## src/rtl/writeback_arbiter.sv

```systemverilog
// Writeback arbiter: merges the single-cycle ALU write path with a small
// in-order queue of memory/long-latency writes onto one register-file write
// port. The queue is protected from starvation by a saturating loss counter,
// and decode can ask whether a source register still has a write in flight.

// Per-slot hazard comparator: one instance per queue entry.
module wb_slot_match (
  input  logic       vld,
  input  logic [4:0] rd,
  input  logic [4:0] qry1,
  input  logic [4:0] qry2,
  output logic       hit1,
  output logic       hit2
);
  assign hit1 = vld && (rd == qry1);
  assign hit2 = vld && (rd == qry2);
endmodule

module writeback_arbiter #(
  parameter int FIFO_DEPTH   = 4,
  parameter int STARVE_LIMIT = 3
) (
  input  logic        clk,
  input  logic        rst_n,
  input  logic        aluValid,
  output logic        aluReady,
  input  logic [4:0]  aluRd,
  input  logic [31:0] aluData,
  input  logic        memValid,
  output logic        memReady,
  input  logic [4:0]  memRd,
  input  logic [31:0] memData,
  input  logic [4:0]  readRegister1,
  input  logic [4:0]  readRegister2,
  output logic        hazard1,
  output logic        hazard2,
  output logic        regWrite,
  output logic [4:0]  writeRegister,
  output logic [31:0] writeData
);

  localparam int PW = $clog2(FIFO_DEPTH);
  localparam int CW = $clog2(FIFO_DEPTH + 1);

  typedef struct packed {
    logic [4:0]  rd;
    logic [31:0] data;
  } wb_req_t;

  // Only r1..r15 exist; r0 and anything with bit 4 set are sinks.
  function automatic logic writable(input logic [4:0] rd);
    return (rd != 5'd0) && !rd[4];
  endfunction

  function automatic logic [PW-1:0] ptr_inc(input logic [PW-1:0] p);
    return (p == PW'(FIFO_DEPTH - 1)) ? '0 : p + PW'(1);
  endfunction

  // queue state
  wb_req_t [FIFO_DEPTH-1:0] q_ent;
  logic    [FIFO_DEPTH-1:0] q_vld;
  logic    [PW-1:0]         head;
  logic    [PW-1:0]         tail;
  logic    [CW-1:0]         count;
  logic    [3:0]            starve;

  // arbitration signals
  logic    q_empty;
  logic    forced;
  logic    alu_win;
  logic    q_win;
  logic    push;
  wb_req_t q_head;

  // Decide the single winner for this cycle from registered queue state.
  always_comb begin
    q_empty  = (count == '0);
    forced   = !q_empty && (starve == 4'(STARVE_LIMIT));
    // aluReady stays high through reset; requests are simply ignored then.
    aluReady = !rst_n || !forced;
    // No pop pass-through: a full queue refuses even if it pops this cycle.
    memReady = rst_n && (count < CW'(FIFO_DEPTH));
    alu_win  = rst_n && aluValid && !forced && writable(aluRd);
    q_win    = rst_n && !q_empty && !alu_win;
    push     = memValid && memReady && writable(memRd);
    q_head   = q_ent[head];
  end

  // Queue payload storage; contents are qualified by q_vld so need no reset.
  always_ff @(posedge clk) begin
    if (rst_n && push) begin
      q_ent[tail] <= '{rd: memRd, data: memData};
    end
  end

  // Queue pointers, occupancy and per-slot valid bits.
  always_ff @(posedge clk) begin
    if (!rst_n) begin
      head  <= '0;
      tail  <= '0;
      count <= '0;
      q_vld <= '0;
    end else begin
      if (push)  tail <= ptr_inc(tail);
      if (q_win) head <= ptr_inc(head);
      case ({push, q_win})
        2'b10:   count <= count + CW'(1);
        2'b01:   count <= count - CW'(1);
        default: count <= count;
      endcase
      // A push only lands on a free slot, so it never collides with the pop.
      for (int i = 0; i < FIFO_DEPTH; i++) begin
        if (push && (tail == PW'(i)))       q_vld[i] <= 1'b1;
        else if (q_win && (head == PW'(i))) q_vld[i] <= 1'b0;
      end
    end
  end

  // Count consecutive losses of a non-empty queue; saturate at the limit.
  always_ff @(posedge clk) begin
    if (!rst_n) begin
      starve <= '0;
    end else if (q_empty || q_win) begin
      starve <= '0;
    end else if (alu_win && (starve != 4'(STARVE_LIMIT))) begin
      starve <= starve + 4'd1;
    end
  end

  // Register the winner onto the register-file write port.
  always_ff @(posedge clk) begin
    if (!rst_n) begin
      regWrite      <= 1'b0;
      writeRegister <= '0;
      writeData     <= '0;
    end else if (alu_win) begin
      regWrite      <= 1'b1;
      writeRegister <= aluRd;
      writeData     <= aluData;
    end else if (q_win) begin
      regWrite      <= 1'b1;
      writeRegister <= q_head.rd;
      writeData     <= q_head.data;
    end else begin
      regWrite      <= 1'b0;
    end
  end

  // Hazard lookup: every live queue slot plus the write now on the port.
  logic [FIFO_DEPTH-1:0] slot_hit1;
  logic [FIFO_DEPTH-1:0] slot_hit2;

  for (genvar g = 0; g < FIFO_DEPTH; g++) begin : g_slot
    wb_slot_match u_match (
      .vld  (q_vld[g]),
      .rd   (q_ent[g].rd),
      .qry1 (readRegister1),
      .qry2 (readRegister2),
      .hit1 (slot_hit1[g]),
      .hit2 (slot_hit2[g])
    );
  end

  // Combine slot hits and the in-flight port write; suppressed in reset.
  always_comb begin
    hazard1 = rst_n && writable(readRegister1) &&
              ((|slot_hit1) || (regWrite && (writeRegister == readRegister1)));
    hazard2 = rst_n && writable(readRegister2) &&
              ((|slot_hit2) || (regWrite && (writeRegister == readRegister2)));
  end

endmodule

```

## config.mk

```make
export PLATFORM = asap7
export DESIGN_NAME = writeback_arbiter
export DESIGN_NICKNAME = d
export VERILOG_FILES = /design/src/rtl/writeback_arbiter.sv
export SDC_FILE = /design/constraint.sdc
export NUM_CORES = 1
export LEC_CHECK = 0
export BUFFER_PORTS_ARGS = -buffer_cell BUFx2_ASAP7_75t_R
export CORE_MARGIN = 1.5
export CORE_UTILIZATION = 50
export CORNER = TC
export DETAILED_ROUTE_END_ITERATION = 10
export PLACE_DENSITY = 0.72
export SETUP_SLACK_MARGIN = 5.0
export SLEW_MARGIN = 25
export SYNTH_ARGS = -nofsm -noshare
export SYNTH_HDL_FRONTEND = slang
export SYNTH_SLANG_ARGS = --single-unit
```

## constraint.sdc

```tcl
# times in ps, capacitances in fF
create_clock -name clk -period 590 [get_ports clk]
set_input_delay 59 -clock clk [delete_from_list [all_inputs] [get_ports clk]]
set_output_delay 59 -clock clk [all_outputs]
set_load 2 [all_outputs]
```

# After elaboration in Yosys (flattened, before gate mapping)

Index checks and enable logic that the tools add are counted.
W data, S select, Z words.

Word-level logic and storage cells: 137
Register bits: 201
Output and inout bits: 42
Input bits: 88

Eq/ne operators: 20
Add/subtract/negate cells: 5
Reduce and logical (&&, ||, !) cells: 66
Multiplexer cells: 22
Bitwise logic cells: 1
Magnitude comparators: 4

Operator list:

| kind                  | number |
|---|---|
| $bwmux W148           | 1 |
| $bmux W37 S2          | 1 |
| $demux W37 S2         | 1 |
| $mux W37              | 2 |
| $mux W32              | 2 |
| $eq A5 B5 Y1          | 10 |
| $logic_and A1 B1 Y1   | 38 |
| $reduce_bool A5 Y1    | 4 |
| $reduce_bool A2 Y1    | 6 |
| $eq A2 B2 Y1 const B  | 5 |
| $mux W1               | 10 |
| $mux W5               | 2 |
| $logic_not A1 Y1      | 8 |
| $reduce_or A4 Y1      | 2 |
| $eq A2 B1 Y1 const B  | 3 |
| $lt A2 B3 Y1 const B  | 2 |
| $pmux W3 S2           | 1 |
| $add A2 B1 Y2 const B | 2 |
| $add A4 B1 Y4 const B | 1 |
| $eq A4 B2 Y1 const B  | 1 |
| $logic_not A2 Y1      | 2 |
| $logic_or A1 B1 Y1    | 4 |
| $mux W2               | 2 |
| $ne A4 B2 Y1 const B  | 1 |
| 7 further kinds       | 7 |

# Depth between registers and ports, before layout

Gate-level depths: netlist (run 1).

Word-level depth: 11
Mapped depth: 8
Gate-level depth less buffers: 5

# Hierarchy

A second synthesis (run 1) with hierarchy kept.

Cells, all modules: 1053
Area total of the unflattened synthesis: 141.499 µm²

Modules (own cells, without submodules):

| module            | area an instance (µm²) | cells each | seq. area each (µm²) | times used |
|---|---|---|---|---|
| writeback_arbiter | 132.868                | 989        | 58.612               | 1 |
| wb_slot_match     | 2.158                  | 16         | 0.000                | 4 |

# Worst setup path after synthesis (run 1)

Ideal clock, no wire load.

Path type: input to output
Start: input readRegister2[3]
End: output hazard2
Data arrival time: 243.3 ps
Slack: 287.7 ps
Stages on the path: 6
Path buffers: 1
Cells stage by stage: BUFx2 > XNOR2x2 > OR4x1 > OR3x1 > OA211x2 > AOI21x1

Word-level cells in the longest chain between the ends: 5

RTL lines:

| what                    | line | source |
|---|---|---|
| from (decl)             | 34   | `input logic [4:0] readRegister2,` |
| $eq A5 B5 Y1            | 16   | `assign hit2 = vld && (rd == qry2);` |
| $logic_and A1 B1 Y1     | 16   |  |
| $reduce_or A4 Y1        | 169  | `((\|slot_hit2) \|\| (regWrite && (writeRegister == readRegister2)));` |
| $logic_or A1 B1 Y1      | 169  |  |
| $logic_and A1 B1 Y1 (*) | 168  | `hazard2 = rst_n && writable(readRegister2) &&` |
| to (decl)               | 36   | `output logic hazard2,` |

Mark *: on every way between the ends. The rest lies on a longest branch, timed or not.

# Worst setup path after layout (run 1)

Start: register head[0]
End: register writeData[26]

Word-level cells in the longest chain between the ends: 4

RTL lines:

| what                           | line | source |
|---|---|---|
| from (decl)                    | 62   | `logic [PW-1:0] head;` |
| from (signal assigned)         | 105  | `if (q_win) head <= ptr_inc(head);` |
| $bmux W37 S2                   | 86   | `q_head = q_ent[head];` |
| $mux W37 (not written as such) | 86   |  |
| $mux W32                       | 140  | `end else if (q_win) begin` |
| $mux W32                       | 136  | `end else if (alu_win) begin` |
| to (signal assigned)           | 139  | `writeData <= aluData;` |
| to (signal assigned)           | 143  | `writeData <= q_head.data;` |
| to (decl)                      | 39   | `output logic [31:0] writeData` |

No other way between the ends. The select of a mux whose other input is x is not followed.
A chain may end at the register's enable or synchronous reset.

==> results of run 1 <==
## layout by cell type (no fill, tap or decap), drive strengths merged
cell,count
AO221,14
AOI211,17
AO32,1
AOI21,15
BUF,250
OR2,3
XNOR2,50
XOR2,1
NOR2,150
NAND3,1
DFFHQN,201
OA211,37
OAI22,6
INV,76
OA22,25
AND5,2
OR4,16
AND4,19
AO21,151
OA21,37
NAND2,33
OR3,62
AND2,37
AND3,7
OAI21,3
## worst reg2reg max path, stage by stage (launching register included)
cell                  delay [ps]
DFFHQNx2_ASAP7_75t_R         110
INVx1_ASAP7_75t_R            126
NAND2x1_ASAP7_75t_R           72
OA22x2_ASAP7_75t_R            45
AO221x1_ASAP7_75t_R           31
AOI21x1_ASAP7_75t_R           14
## through the flow
stage          hold WS, ps    util  power [mW]  cell area [sq um]  cells
2_1_floorplan        65.49       -       1.033              142.3   1047
3_3_place_gp         70.06  0.5210       1.115              146.9   1224
3_5_place_dp         70.94  0.5210       1.119              146.9   1224
4_1_cts            0.05050  0.5555       1.455              156.7   1314
5_1_grt            -0.3331  0.5617       1.499              158.4   1338
6_report             4.506  0.5617       1.454              158.4   1338
## registers in the layout (all words and copies together) (netlist names)
name	cells
tail	2
starve	4
head	2
q_ent	148
regWrite	1
count	3
writeRegister	5
writeData	32
q_vld	4
## logic make-up (layout without fill, tap and decap cells)
kind of cell,count (synthesis),after routing
DFF,201,201
buffers and inverters,159,326
AOI/OAI and AO/OA,306,306
and+or+nand+nor,330,330
xor gates and xnor gates,51,51
## layout make-up
cell class	instances	area, sq um	area share
multi-input combinational	687	71.27	0.4499
clock buffer	44	6.371	0.04022
inverter	76	3.339	0.02108
timing repair buffer	206	15.18	0.09581
sequential	201	58.64	0.3702
tap	124	3.616	0.02283
## power by group through the flow
stage          registers (mW)  logic [mW]  clock network (mW)
2_1_floorplan           0.624       0.410                   0
3_3_place_gp            0.642       0.473                   0
3_5_place_dp            0.641       0.478                   0
4_1_cts                 0.628       0.485               0.341
5_1_grt                 0.633       0.511               0.355
6_report                0.628       0.487               0.339
## final timing paths
check,from,to,slack [ps],cells past startpoint
setup / recovery,head[0]$_SDFFE_PN0P_,writeData[26]$_SDFFE_PN0P_,172,5
hold / removal,aluData[26],writeData[26]$_SDFFE_PN0P_,5,4
setup reg to reg,head[0]$_SDFFE_PN0P_,writeData[26]$_SDFFE_PN0P_,172,5
hold reg to reg,starve[2]$_SDFFE_PP0P_,starve[2]$_SDFFE_PP0P_,71,2
## routing by layer
| metal | up-vias | track usage | part of all wire |
|---|---|---|---|
| M2 | 5348 | 0.2099 | 0.41 |
| M1 | 3863 | - | - |
| M5 | 0 | 0.02331 | 0.041 |
| M6 | 0 | 0 | 0 |
| M3 | 515 | 0.1769 | 0.46 |
| M4 | 112 | 0.02209 | 0.089 |
| M7 | - | 0 | 0 |
## what timing repair did
| item | in CTS | in global routing |
|---|---|---|
| setup endpoints to repair | 0 | 0 |
| hold buffers | 46 | 24 |
| endpoints found under the hold margin | 159 | 30 |
==> run summary, run 1 <==
The wire length of the first global-routing pass came out at 4562 um. The count of antenna-violating nets left after detailed routing is 0. The total negative slack is 0 ps. The sum of routed wire length over all layers is ~3000 um.

After clock tree synthesis, the setup repair step added 0 buffers. The power density relative to cell area is just over 9000 nW/um^2. The final route contains roughly 9800 vias. The commonest cells after synthesis are DFFHQNx1_ASAP7_75t_R (201), AO21x1_ASAP7_75t_R (151), NOR2x1_ASAP7_75t_R (150), INVx1_ASAP7_75t_R (75), OR3x1_ASAP7_75t_R (62). The count of TritonRoute iterations in the first routing pass came out at 4. The area growth from synthesis to layout came out at 11.30%. The stage delay of the slowest cell on the critical path is around 120 ps.

The category of the worst setup path launch point is a flop. Headroom to the max-slew limit came out at 0.2964. The residual DRC count came out at 0. The cell family contributing the most delay on the critical path is buffers and inverters. The synthesized netlist contains 30 unique library cells. between 100 and 150 I/O pins were placed. The die covers around 390 sq um. The sequential cell fraction of total power came out at 0.432.

Summed over all nets, wire length on M4 after detailed routing comes to approximately 270 um. Counting the buffers created by CTS gives 24. The cell type with the highest aggregate area in the netlist is DFFHQNx1_ASAP7_75t_R. The final-report hold violation count is 0.

The area share of the leading cell type in the synthesized netlist is 0.4118. For this run, the leading register cell type out of synthesis is DFFHQNx1_ASAP7_75t_R. Summed over all nets, wire length on M3 after detailed routing comes to around 1400 um. After synthesis, the share of flip-flops with an asynchronous set or reset is 0. The number of synthesized register bits came out at between 200 and 250. Of the total synthesized cell area, the portion taken by AND, OR, NAND and NOR gates is 0.2110. The share of cells above drive strength 1 is 0.3682. The total count of max-transition violations in the final report is 0. The number of sinks on the clock net is approximately 200. The cell area after synthesis is 142.3 sq um. The fraction of the mapped netlist area in compound gates is 0.2322.

The share of total power dissipated in combinational logic is 0.335. TritonCTS built the clock tree. The number of H-tree branching levels is 1. The global routing usage summed across all routing layers came out at 0.08880.

The arrival time at the worst endpoint came out at 493 ps. The per-cell routed wire length came out at 2.238 um. The total nets after synthesis is about 1100. The flow ran to the end, and the final reports show no timing, DRC or antenna violations. The worst setup path is captured at a flop. The peak supply drop came out at roughly 3.1 mV.

Of the total power, the share spent switching nets is 0.2977. In this run the worst hold path is classified as in -> reg. The count of port buffers added during placement is around 130. The critical setup path kind is reg -> reg. The placed wire-length estimate came out at 1939 um. No sink is reached through more buffers than the 3 on the longest clock path.

The net switching power of the design came out at about 430 uW. The count of cells resized by post-cts repair came out at 0. The final net count came out at between 1000 and 1500. The highest clock rate is between 2000 and 2500 MHz. From left edge to right edge, the die measures ~20 um. The worst setup timing slack at the placement stage came out at between 150 and 200 ps. The initial utilization of the core area, before any placement, comes to 0.5047.

Using the TritonRoute via totals, the vias-per-cell ratio works out to about 7.4. Yosys instantiated no cell more often than DFFHQNx1_ASAP7_75t_R. The proportion of power drawn by the clock network came out at 0.233. After clock tree synthesis, the clock-pin slew on the worst setup and hold paths is roughly 16 ps.

The total overflow left after global routing is 0. At the worst endpoint, the required time is 665 ps. By area the synthesized netlist is led by DFFHQNx1_ASAP7_75t_R (41%), AO21x1_ASAP7_75t_R (9.3%), NOR2x1_ASAP7_75t_R (9.2%), XNOR2x2_ASAP7_75t_R (5.6%), OR3x1_ASAP7_75t_R (3.8%). The antenna diode count is 0. The insertion delay of the later-clocked pin in the worst-skew pair came out at between 90 and 100 ps. Traced cell by cell, the critical path runs through INVx1 > NAND2x1 > OA22x2 > AO221x1 > AOI21x1.

The fraction of synthesized cell area in xor and xnor cells is 0.05747. In this run, the number of DRC markers left after iteration 0 of detailed routing was ~240. The number of global-route vias before repair came out at approximately 9000.

The share of the clock period used by the worst path came out at 0.7083. The analysis attributes to cell leakage a power of 136.0 nW. Of the total synthesized cell area, the portion taken by full adders, half adders and majority gates is 0.

The floorplan core area came out at about 280 sq um. The maximum fanout along the worst path is 29. The maximum number of pins on one net before global-route repair is 76. Cell internal power was estimated by the tool at just over 1 mW. The number of standard-cell rows in the floorplan came out at a little over 60.

The max-cap check violation count is 0. The die height came out at 19.87 um. Together, buffers and inverters on the worst path number 1. The filler cell count is 1439. Routability-driven placement finished with a final weighted congestion of 0.5758. The gate count of the mapped netlist is 1047. The final worst slack came out at around 170 ps.

The sequential-to-total area share from yosys stat is 0.4118. The tree is rooted in a BUFx4_ASAP7_75t_R. On the final layout, the worst clock skew is between 8 and 9 ps. The final period demand of the worst path came out at approximately 420 ps. The count of final setup violators came out at 0. By area, the combinational part of the netlist is dominated by compound AO/OA/AOI/OAI gates. Setup repair after global routing left no endpoint under its margin.

In the final routing, the length of wire on M2 measures 1233 um. The Yosys warning count is 1. For this design, the slowest cell found on the critical path is INVx1_ASAP7_75t_R. The synthesized area per cell came out at about 0.14 sq um. The transition time of the tightest slew-check pin came out at approximately 230 ps.
Note: power is estimated with default switching activity, not from simulation.
==> inputs of run 2 (changes only) <==
- clock period: 590 -> 410 ps (I/O delays scaled with it)
==> run 2 against run 1 <==
  * Core utilization rose by 3.6 points
  * Hold slack got worse by 0.97 ps
  * Clock skew barely moved
  * Via count rose by 6.1%
  * Sequential power rose by 43%
  * Final cell count rose by 9.9%
  * Critical endpoint is now hazard2
  * Largest cell class unchanged
==> run summary, run 2 (synthesis gave the netlist of run 1 again) <==
The vias after detailed routing came out at 10440 (+6.1%). The flow ran to the end, and the final reports show no timing, DRC or antenna violations. The share of the clock period used by the worst path came out at 0.9551. The logic gate share of total power came to 0.351 (+0.016). Traced cell by cell, the critical path runs through XNOR2x2 > OR4x1 > OR3x1 > OA211x2 > AOI21x1 > BUFx2.

The die height is 19.87 um (unchanged). The floorplan die width came out at 19.87 um (unchanged). The final design area excluding fillers came out at 168.5 sq um (+6.4%). The arrival time at the worst endpoint is 351 ps (-142 ps). The final net count was 1419 (+11%).

The residual DRC count is 0 (unchanged). The highest clock rate is roughly 2600 MHz. The DRC violation total after the first TritonRoute iteration came to 322 (+37%). The total leakage power is 149.3 nW (+9.7%). The global routing usage summed across all routing layers is 0.09494 (+0.006136).

The peak supply drop came to 4.110 mV (+34%). The power density relative to cell area is 12470 nW/um^2 (+36%). The maximum fanout along the worst path was 4 (-86%). The maximum number of pins on one net before global-route repair is 43 (-43%).

The max-cap check violation count is 0 (unchanged). The total internal power is 1.462 mW (+43%). The sum of internal, switching and leakage power was 2.102 mW (+45%). The clock-pin transition on the worst setup and hold timing paths came to 15 ps (about the same). The flip-flop count of the largest register, all copies and words added was 148 (unchanged). The net switching power of the design is 639.1 uW (+48%). The placed wire-length estimate is 2027 um (+4.6%).

The number of global-route vias before repair came to 9834 (+8.8%). The post-detailed-placement cell area is 148.9 sq um (+1.3%). The largest registers in the layout are q_ent x148, writeData x32, writeRegister x5.

The most common library cell in the layout ignoring fill and taps is BUFx2_ASAP7_75t_R. The die area is 394.9 sq um (unchanged). STA classifies the critical path endpoint as an output port. The I/O pin count is 130 (unchanged).

The buffer depth of the longest clock path is 3 (unchanged). The post-CTS setup repair buffer count came out at 0 (unchanged). The final global-route overflow total came out at 0 (unchanged). The total negative slack is 0 ps (unchanged). The count of final setup violators was 0 (unchanged). The proportion of power drawn by the clock network came to 0.222 (-0.011). The filler cell count was 1504 (+4.5%). The worst path in the final design needs a cycle of ~400 ps, including I/O delays and setup. The number of standard-cell rows in the floorplan is 62 (unchanged). The count of antenna-violating nets left after detailed routing came out at 0 (unchanged). TritonCTS built the clock tree. The total count of max-transition violations in the final report was 0 (unchanged).

The floorplan core area came out at 282.0 sq um (unchanged). The initial standard-cell utilization of the core came to 0.5047 (unchanged). The insertion delay of the later-clocked pin in the worst-skew pair was 99 ps (+2 ps). The wire length of the first global-routing pass is 4888 um (+7.1%). Clock tree synthesis selected as its root buffer the cell BUFx4_ASAP7_75t_R. The stage delay of the slowest cell on the critical path is 70 ps (-54 ps).

The number of sinks on the clock net came to 201 (unchanged). The required time reported for the critical path endpoint came to 369 ps (-296 ps). The library cells used most frequently in the layout, excluding fill and tap cells, are BUFx2_ASAP7_75t_R (322), DFFHQNx1_ASAP7_75t_R (199), AO21x1_ASAP7_75t_R (151).

The count of port buffers added during placement was 129 (unchanged). The per-cell routed wire length is 2.160 um (-3.5%). The routability-driven placement congestion ratio is 0.5560 (-3.4%).

The transition time of the tightest slew-check pin is 141.7 ps (-83.43 ps). The CTS buffer count came to 25 (+4.2%). The critical path is of the reg -> out type. The max-slew headroom at the worst pin is 0.5572 (+0.2607). The sum of routed wire length over all layers came to 3175 um (+6.0%). The area growth from synthesis to layout came out at 18.38%. The count of TritonRoute iterations in the first routing pass came to 4 (unchanged). The ratio of routed vias to standard cells is 7.099 (-3.4%). The worst clock skew on the final layout is 8.087 ps (-0.006100 ps). Setup repair after global routing left no endpoint under its margin.

The worst hold margin came to 3.539 ps (-0.9665 ps). The top register by number of flip-flops is q_ent. The cell type of the slowest stage on the worst timing path is DFFHQNx1_ASAP7_75t_R. The proportion of total power due to net switching was 0.3041 (+0.006399). The antenna diode count is 0 (unchanged).

The category of the worst setup path launch point is a flop. The share of cells above drive strength 1 is 0.4302 (+0.06196). The sequential cell fraction of total power came out at 0.427 (-0.005). The path category of the worst min-delay check is in -> reg. The number of H-tree branching levels is 1 (unchanged). The final-report hold violation count is 0 (unchanged).
==> run 2: changes by cell type in the layout (fill, tap and decap cells not counted) <==
cell / previous run / this run
BUFx2_ASAP7_75t_R: 209 / 322
BUFx3_ASAP7_75t_R: 6 / 15
BUFx6f_ASAP7_75t_R: 1 / 9
INVx6_ASAP7_75t_R: 0 / 2
BUFx10_ASAP7_75t_R: 2 / 1
BUFx24_ASAP7_75t_R: 1 / 0
BUFx4f_ASAP7_75t_R: 7 / 8
BUFx8_ASAP7_75t_R: 21 / 22
==> run 2: path summary, 6_finish.rpt <==
check                        start  slack (ps)                          to  cells past startpoint
max            q_ent[35]$_DFFE_PP_          18                     hazard2                      6
max reg2reg  count[2]$_SDFFE_PN0P_          53        q_ent[128]$_DFFE_PP_                      7
min                    aluData[24]           4  writeData[24]$_SDFFE_PN0P_                      5
min reg2reg    q_ent[24]$_DFFE_PP_          71         q_ent[24]$_DFFE_PP_                      2
==> run 2: what timing repair did <==
item / 4_1_cts / 5_1_grt
gates resized for setup: 0 / 0
hold buffers: 173 / 14
hold endpoints to repair: 180 / 33
==> run 2: area by class of cell <==
class / instances / area [sq um] / area share
clock buffer: 40 / 5.730 / 0.03401
clock inverter: 2 / 0.2333 / 0.001385
inverter: 76 / 3.339 / 0.01982
multi-input combinational: 687 / 71.27 / 0.4230
sequential: 201 / 58.64 / 0.3480
tap: 124 / 3.616 / 0.02146
timing repair buffer: 340 / 25.66 / 0.1523
==> run 2: layer usage <==
metal,vias to the layer above,part of all wire,global-route usage,wire (um)
M1,4130,-,-,-
M2,5586,0.40,0.2256,1255
M3,604,0.47,0.1903,1483
M4,116,0.095,0.02149,303
M5,0,0.042,0.02435,133
M6,0,0,0,0
M7,-,0,0,0
==> run 2: power by group through the flow <==
stage                     combinational (mW)  clock (mW)  sequential, mW
final                                  0.738       0.466           0.897
after global routing                   0.775       0.488           0.904
after CTS                              0.735       0.470           0.896
after detailed placement               0.703           0           0.915
after global placement                 0.698           0           0.915
after floorplan                        0.589           0           0.897
==> run 2: stage by stage <==
step / util / instances / worst slack (ps)
floorplan: - / 1047 / 136.9
global placement: 0.5279 / 1241 / 79.04
detailed placement: 0.5279 / 1241 / 77.31
CTS: 0.5938 / 1456 / 17.13
global route: 0.5974 / 1470 / 7.456
finish: 0.5974 / 1470 / 18.42
==> run 2: critical path, delay by kind of cell (launching register included) <==
kind            cells  cell delay, ps
buf+inv             1              23
flops               1              70
simple gates        2              65
xor+xnor            1              43
compound gates      2              51
==> inputs of run 3 (changes only) <==
- CORE_UTILIZATION: 50 -> 32
- CTS_BUF_LIST: not set -> BUFx8_ASAP7_75t_R
- PLACE_DENSITY: 0.72 -> 0.61
==> run 3 against run 2 <==
  * Setup slack gained 16 ps
  * Count of clock-buffer cells in the layout decreased by 6
  * Sequential cell count did not move
  * Register-to-register slack improved by 22 ps
  * Critical path depth unchanged
  * Core utilization is 22 points lower
  * Sequential power barely moved
  * Final area down 2.4%
  * Final cell count shrank 2.8%
  * Critical path type unchanged
  * Largest cell class unchanged
  * Largest power group unchanged
==> run summary, run 3 (synthesis gave the netlist of run 1 again) <==
The run finished with clean final reports. The final period demand of the worst path is 375.8 ps (-15.81 ps). The global routing usage summed across all routing layers is 0.06723 (-0.02770). The wire length of the first global-routing pass came out at 5054 um (+3.4%).

The CTS buffer count came to 26 (+4.0%). The per-cell routed wire length was 2.353 um (+9.0%). The path category of the worst min-delay check is in -> reg. More flip-flops sit in one register than any other, and that register is q_ent. The power density relative to cell area is 12960 nW/um^2 (+3.9%). The count of antenna-violating nets left after detailed routing came out at 0 (unchanged). STA classifies the critical path endpoint as an output port.

The largest individual stage delay along the critical path comes from the cell DFFHQNx1_ASAP7_75t_R. The register-to-register setup slack is 75 ps (+22 ps). Leaving out fill and tap cells, the most frequent cells in the layout are BUFx2_ASAP7_75t_R (240), DFFHQNx1_ASAP7_75t_R (199), AO21x1_ASAP7_75t_R (151). The total leakage power came out at 143.4 nW (-3.9%). The signal on the critical path passes through XNOR2x2 > OR4x1 > OR3x1 > OA211x2 > AOI21x1 > BUFx2.

The clock-pin transition on the worst setup and hold timing paths came out at 16 ps (about the same). The arrival time at the worst endpoint came out at 335 ps (-16 ps). The required time reported for the critical path endpoint is 369 ps (about the same).

The count of cells resized by post-cts repair was 0 (unchanged). The worst setup path is launched from a flop. The post-CTS setup repair buffer count came out at 0 (unchanged). The root buffer cell chosen for the clock tree is BUFx8_ASAP7_75t_R.

The worst setup timing slack at the placement stage is 81.04 ps (+3.732 ps). The final-report hold violation count is 0 (unchanged). The total negative slack came out at 0 ps (unchanged). The final global-route overflow total is 0 (unchanged). The most common library cell in the layout ignoring fill and taps is BUFx2_ASAP7_75t_R. The worst hold margin is 1.536 ps (-2.004 ps).

The proportion of total power due to net switching came to 0.3039 (about the same). The worst register-to-register path ends at q_ent[72]$_DFFE_PP_. The share of the clock period used by the worst path is 0.9165 (-0.03855).

The worst register-to-register path begins at count[2]$_SDFFE_PN0P_. The number of standard-cell rows in the floorplan came out at 77 (+24%). The share of cells above drive strength 1 was 0.3929 (-0.03722). The max-cap check violation count is 0 (unchanged).

The area growth from synthesis to layout is 15.53%. The DRC violation total after the first TritonRoute iteration is 201 (-38%). The buffer depth of the longest clock path is 3 (unchanged). The highest clock rate was 2661 MHz (+4.2%). Setup repair after global routing left no endpoint under its margin.

The critical path starts at q_ent[32]$_DFFE_PP_. The worst clock skew on the final layout is 5.069 ps (-3.018 ps). The max-slew headroom at the worst pin is 0.6224 (+0.06521). The routability-driven placement congestion ratio came out at 0.5443 (-2.1%). The largest registers in the layout are q_ent x148, writeData x32, writeRegister x5. The critical path is of the reg -> out type. The ratio of routed vias to standard cells came to 6.990 (-1.5%).

The I/O pin count is 130 (unchanged). The sum of routed wire length over all layers is 3363 um (+5.9%). The stage delay of the slowest cell on the critical path was 69 ps (about the same).

The antenna diode count is 0 (unchanged). The path depth of the worst reg2reg path is 6 (-1). The die height came out at 24.09 um (+21%).

The total count of max-transition violations in the final report came out at 0 (unchanged). The proportion of power drawn by the clock network came out at 0.236 (+0.014). The floorplan core area came to 437.8 sq um (+55%).

The maximum number of pins on one net before global-route repair was 43 (unchanged). The number of global-route vias before repair was 9203 (-6.4%). The capturing instance or port of the critical path is hazard2. The vias after detailed routing came out at 9988 (-4.3%). The flip-flop count of the largest register, all copies and words added came out at 148 (unchanged). The peak supply drop came out at 4.665 mV (+13%). The final net count came out at 1344 (-5.3%). The residual DRC count was 0 (unchanged). The hold buffer count at CTS came out at 92 (-47%). The number of sinks on the clock net was 201 (unchanged). The placed wire-length estimate came out at 2284 um (+13%). The insertion delay of the later-clocked pin in the worst-skew pair is 83 ps (-15 ps).

TritonCTS built the clock tree. The final worst slack came out at 34.23 ps (+15.81 ps). The maximum fanout along the worst path came out at 4 (unchanged). The sequential cell fraction of total power is 0.420 (-0.007).

The total internal power is 1.484 mW (+1.5%). The count of final setup violators came out at 0 (unchanged). The count of TritonRoute iterations in the first routing pass was 4 (unchanged). The number of H-tree branching levels was 1 (unchanged). The initial standard-cell utilization of the core came to 0.3251 (-0.1796). The floorplan die width came to 24.09 um (+21%). The die area came to 580.3 sq um (+47%).

The transition time of the tightest slew-check pin was 120.8 ps (-20.87 ps). The count of port buffers added during placement came out at 129 (unchanged). The net switching power of the design was 647.8 uW (+1.4%). The logic gate share of total power came out at 0.344 (-0.007).
-- run 3: changes by cell type in the layout (fill, tap and decap cells not counted), moves of 2 or more --
| cell | change |
|---|---|
| BUFx2_ASAP7_75t_R | -82 |
| BUFx4_ASAP7_75t_R | -3 |
| BUFx4f_ASAP7_75t_R | -8 |
| BUFx8_ASAP7_75t_R | +12 |
| INVx1_ASAP7_75t_R | +7 |
| INVx2_ASAP7_75t_R | +4 |
| INVx3_ASAP7_75t_R | +2 |
| INVx6_ASAP7_75t_R | -2 |
-- run 3: area by class of cell --
type	instances	area [sq um]
timing repair buffer	264	20.06
clock inverter	13	0.6853
sequential	201	58.64
tap	154	4.491
clock buffer	34	5.949
inverter	76	3.339
multi-input combinational	687	71.27
fill	2089	273.4
-- run 3: power groups by stage --
stage	Clock, mW	Combinational, mW	Sequential [mW]
after CTS	0.510	0.738	0.895
after global routing	0.531	0.773	0.902
after global placement	0	0.717	0.914
after detailed placement	0	0.719	0.913
after floorplan	0	0.589	0.897
final	0.504	0.734	0.895
-- run 3: critical path, delay by kind of cell, from the launching register on --
kind / cells / cell delay, ps
AO/OA/AOI/OAI: 2 / 51
XOR/XNOR: 1 / 43
buffers and inverters: 1 / 22
flip-flops: 1 / 69
AND/OR/NAND/NOR: 2 / 65
-- run 3: metal layers --
layer  GRT usage  up-vias  routed length (um)
M1             -     3984                   -
M2        0.1598     5426                1425
M3        0.1314      475                1542
M4       0.01830      103                 269
M5       0.01836        0                 125
M6             0        0                   0
M7             0        -                   0
-- run 3: stage by stage --
| stage | util | cells | area, sq um | power (mW) |
|---|---|---|---|---|
| floorplan | - | 1047 | 142.3 | 1.487 |
| global placement | 0.3419 | 1271 | 149.7 | 1.631 |
| detailed placement | 0.3419 | 1271 | 149.7 | 1.633 |
| CTS | 0.3724 | 1410 | 163.0 | 2.143 |
| global route | 0.3756 | 1429 | 164.4 | 2.206 |
| finish | 0.3756 | 1429 | 164.4 | 2.132 |
-- run 3: worst min-delay path by stage --
stage | from | end | slack, ps | depth (start not counted)
3_5_place_dp | q_ent[147]$_DFFE_PP_ | q_ent[147]$_DFFE_PP_ | 69 | 1
6_report | memData[3] | q_ent[77]$_DFFE_PP_ | 2 | 3
2_1_floorplan | memData[26] | q_ent[100]$_DFFE_PP_ | 49 | 1
5_1_grt | aluData[29] | writeData[29]$_SDFFE_PN0P_ | -0.4 | 3
4_1_cts | memData[3] | q_ent[77]$_DFFE_PP_ | 0.03 | 3
3_3_place_gp | starve[2]$_SDFFE_PP0P_ | starve[2]$_SDFFE_PP0P_ | 70 | 2
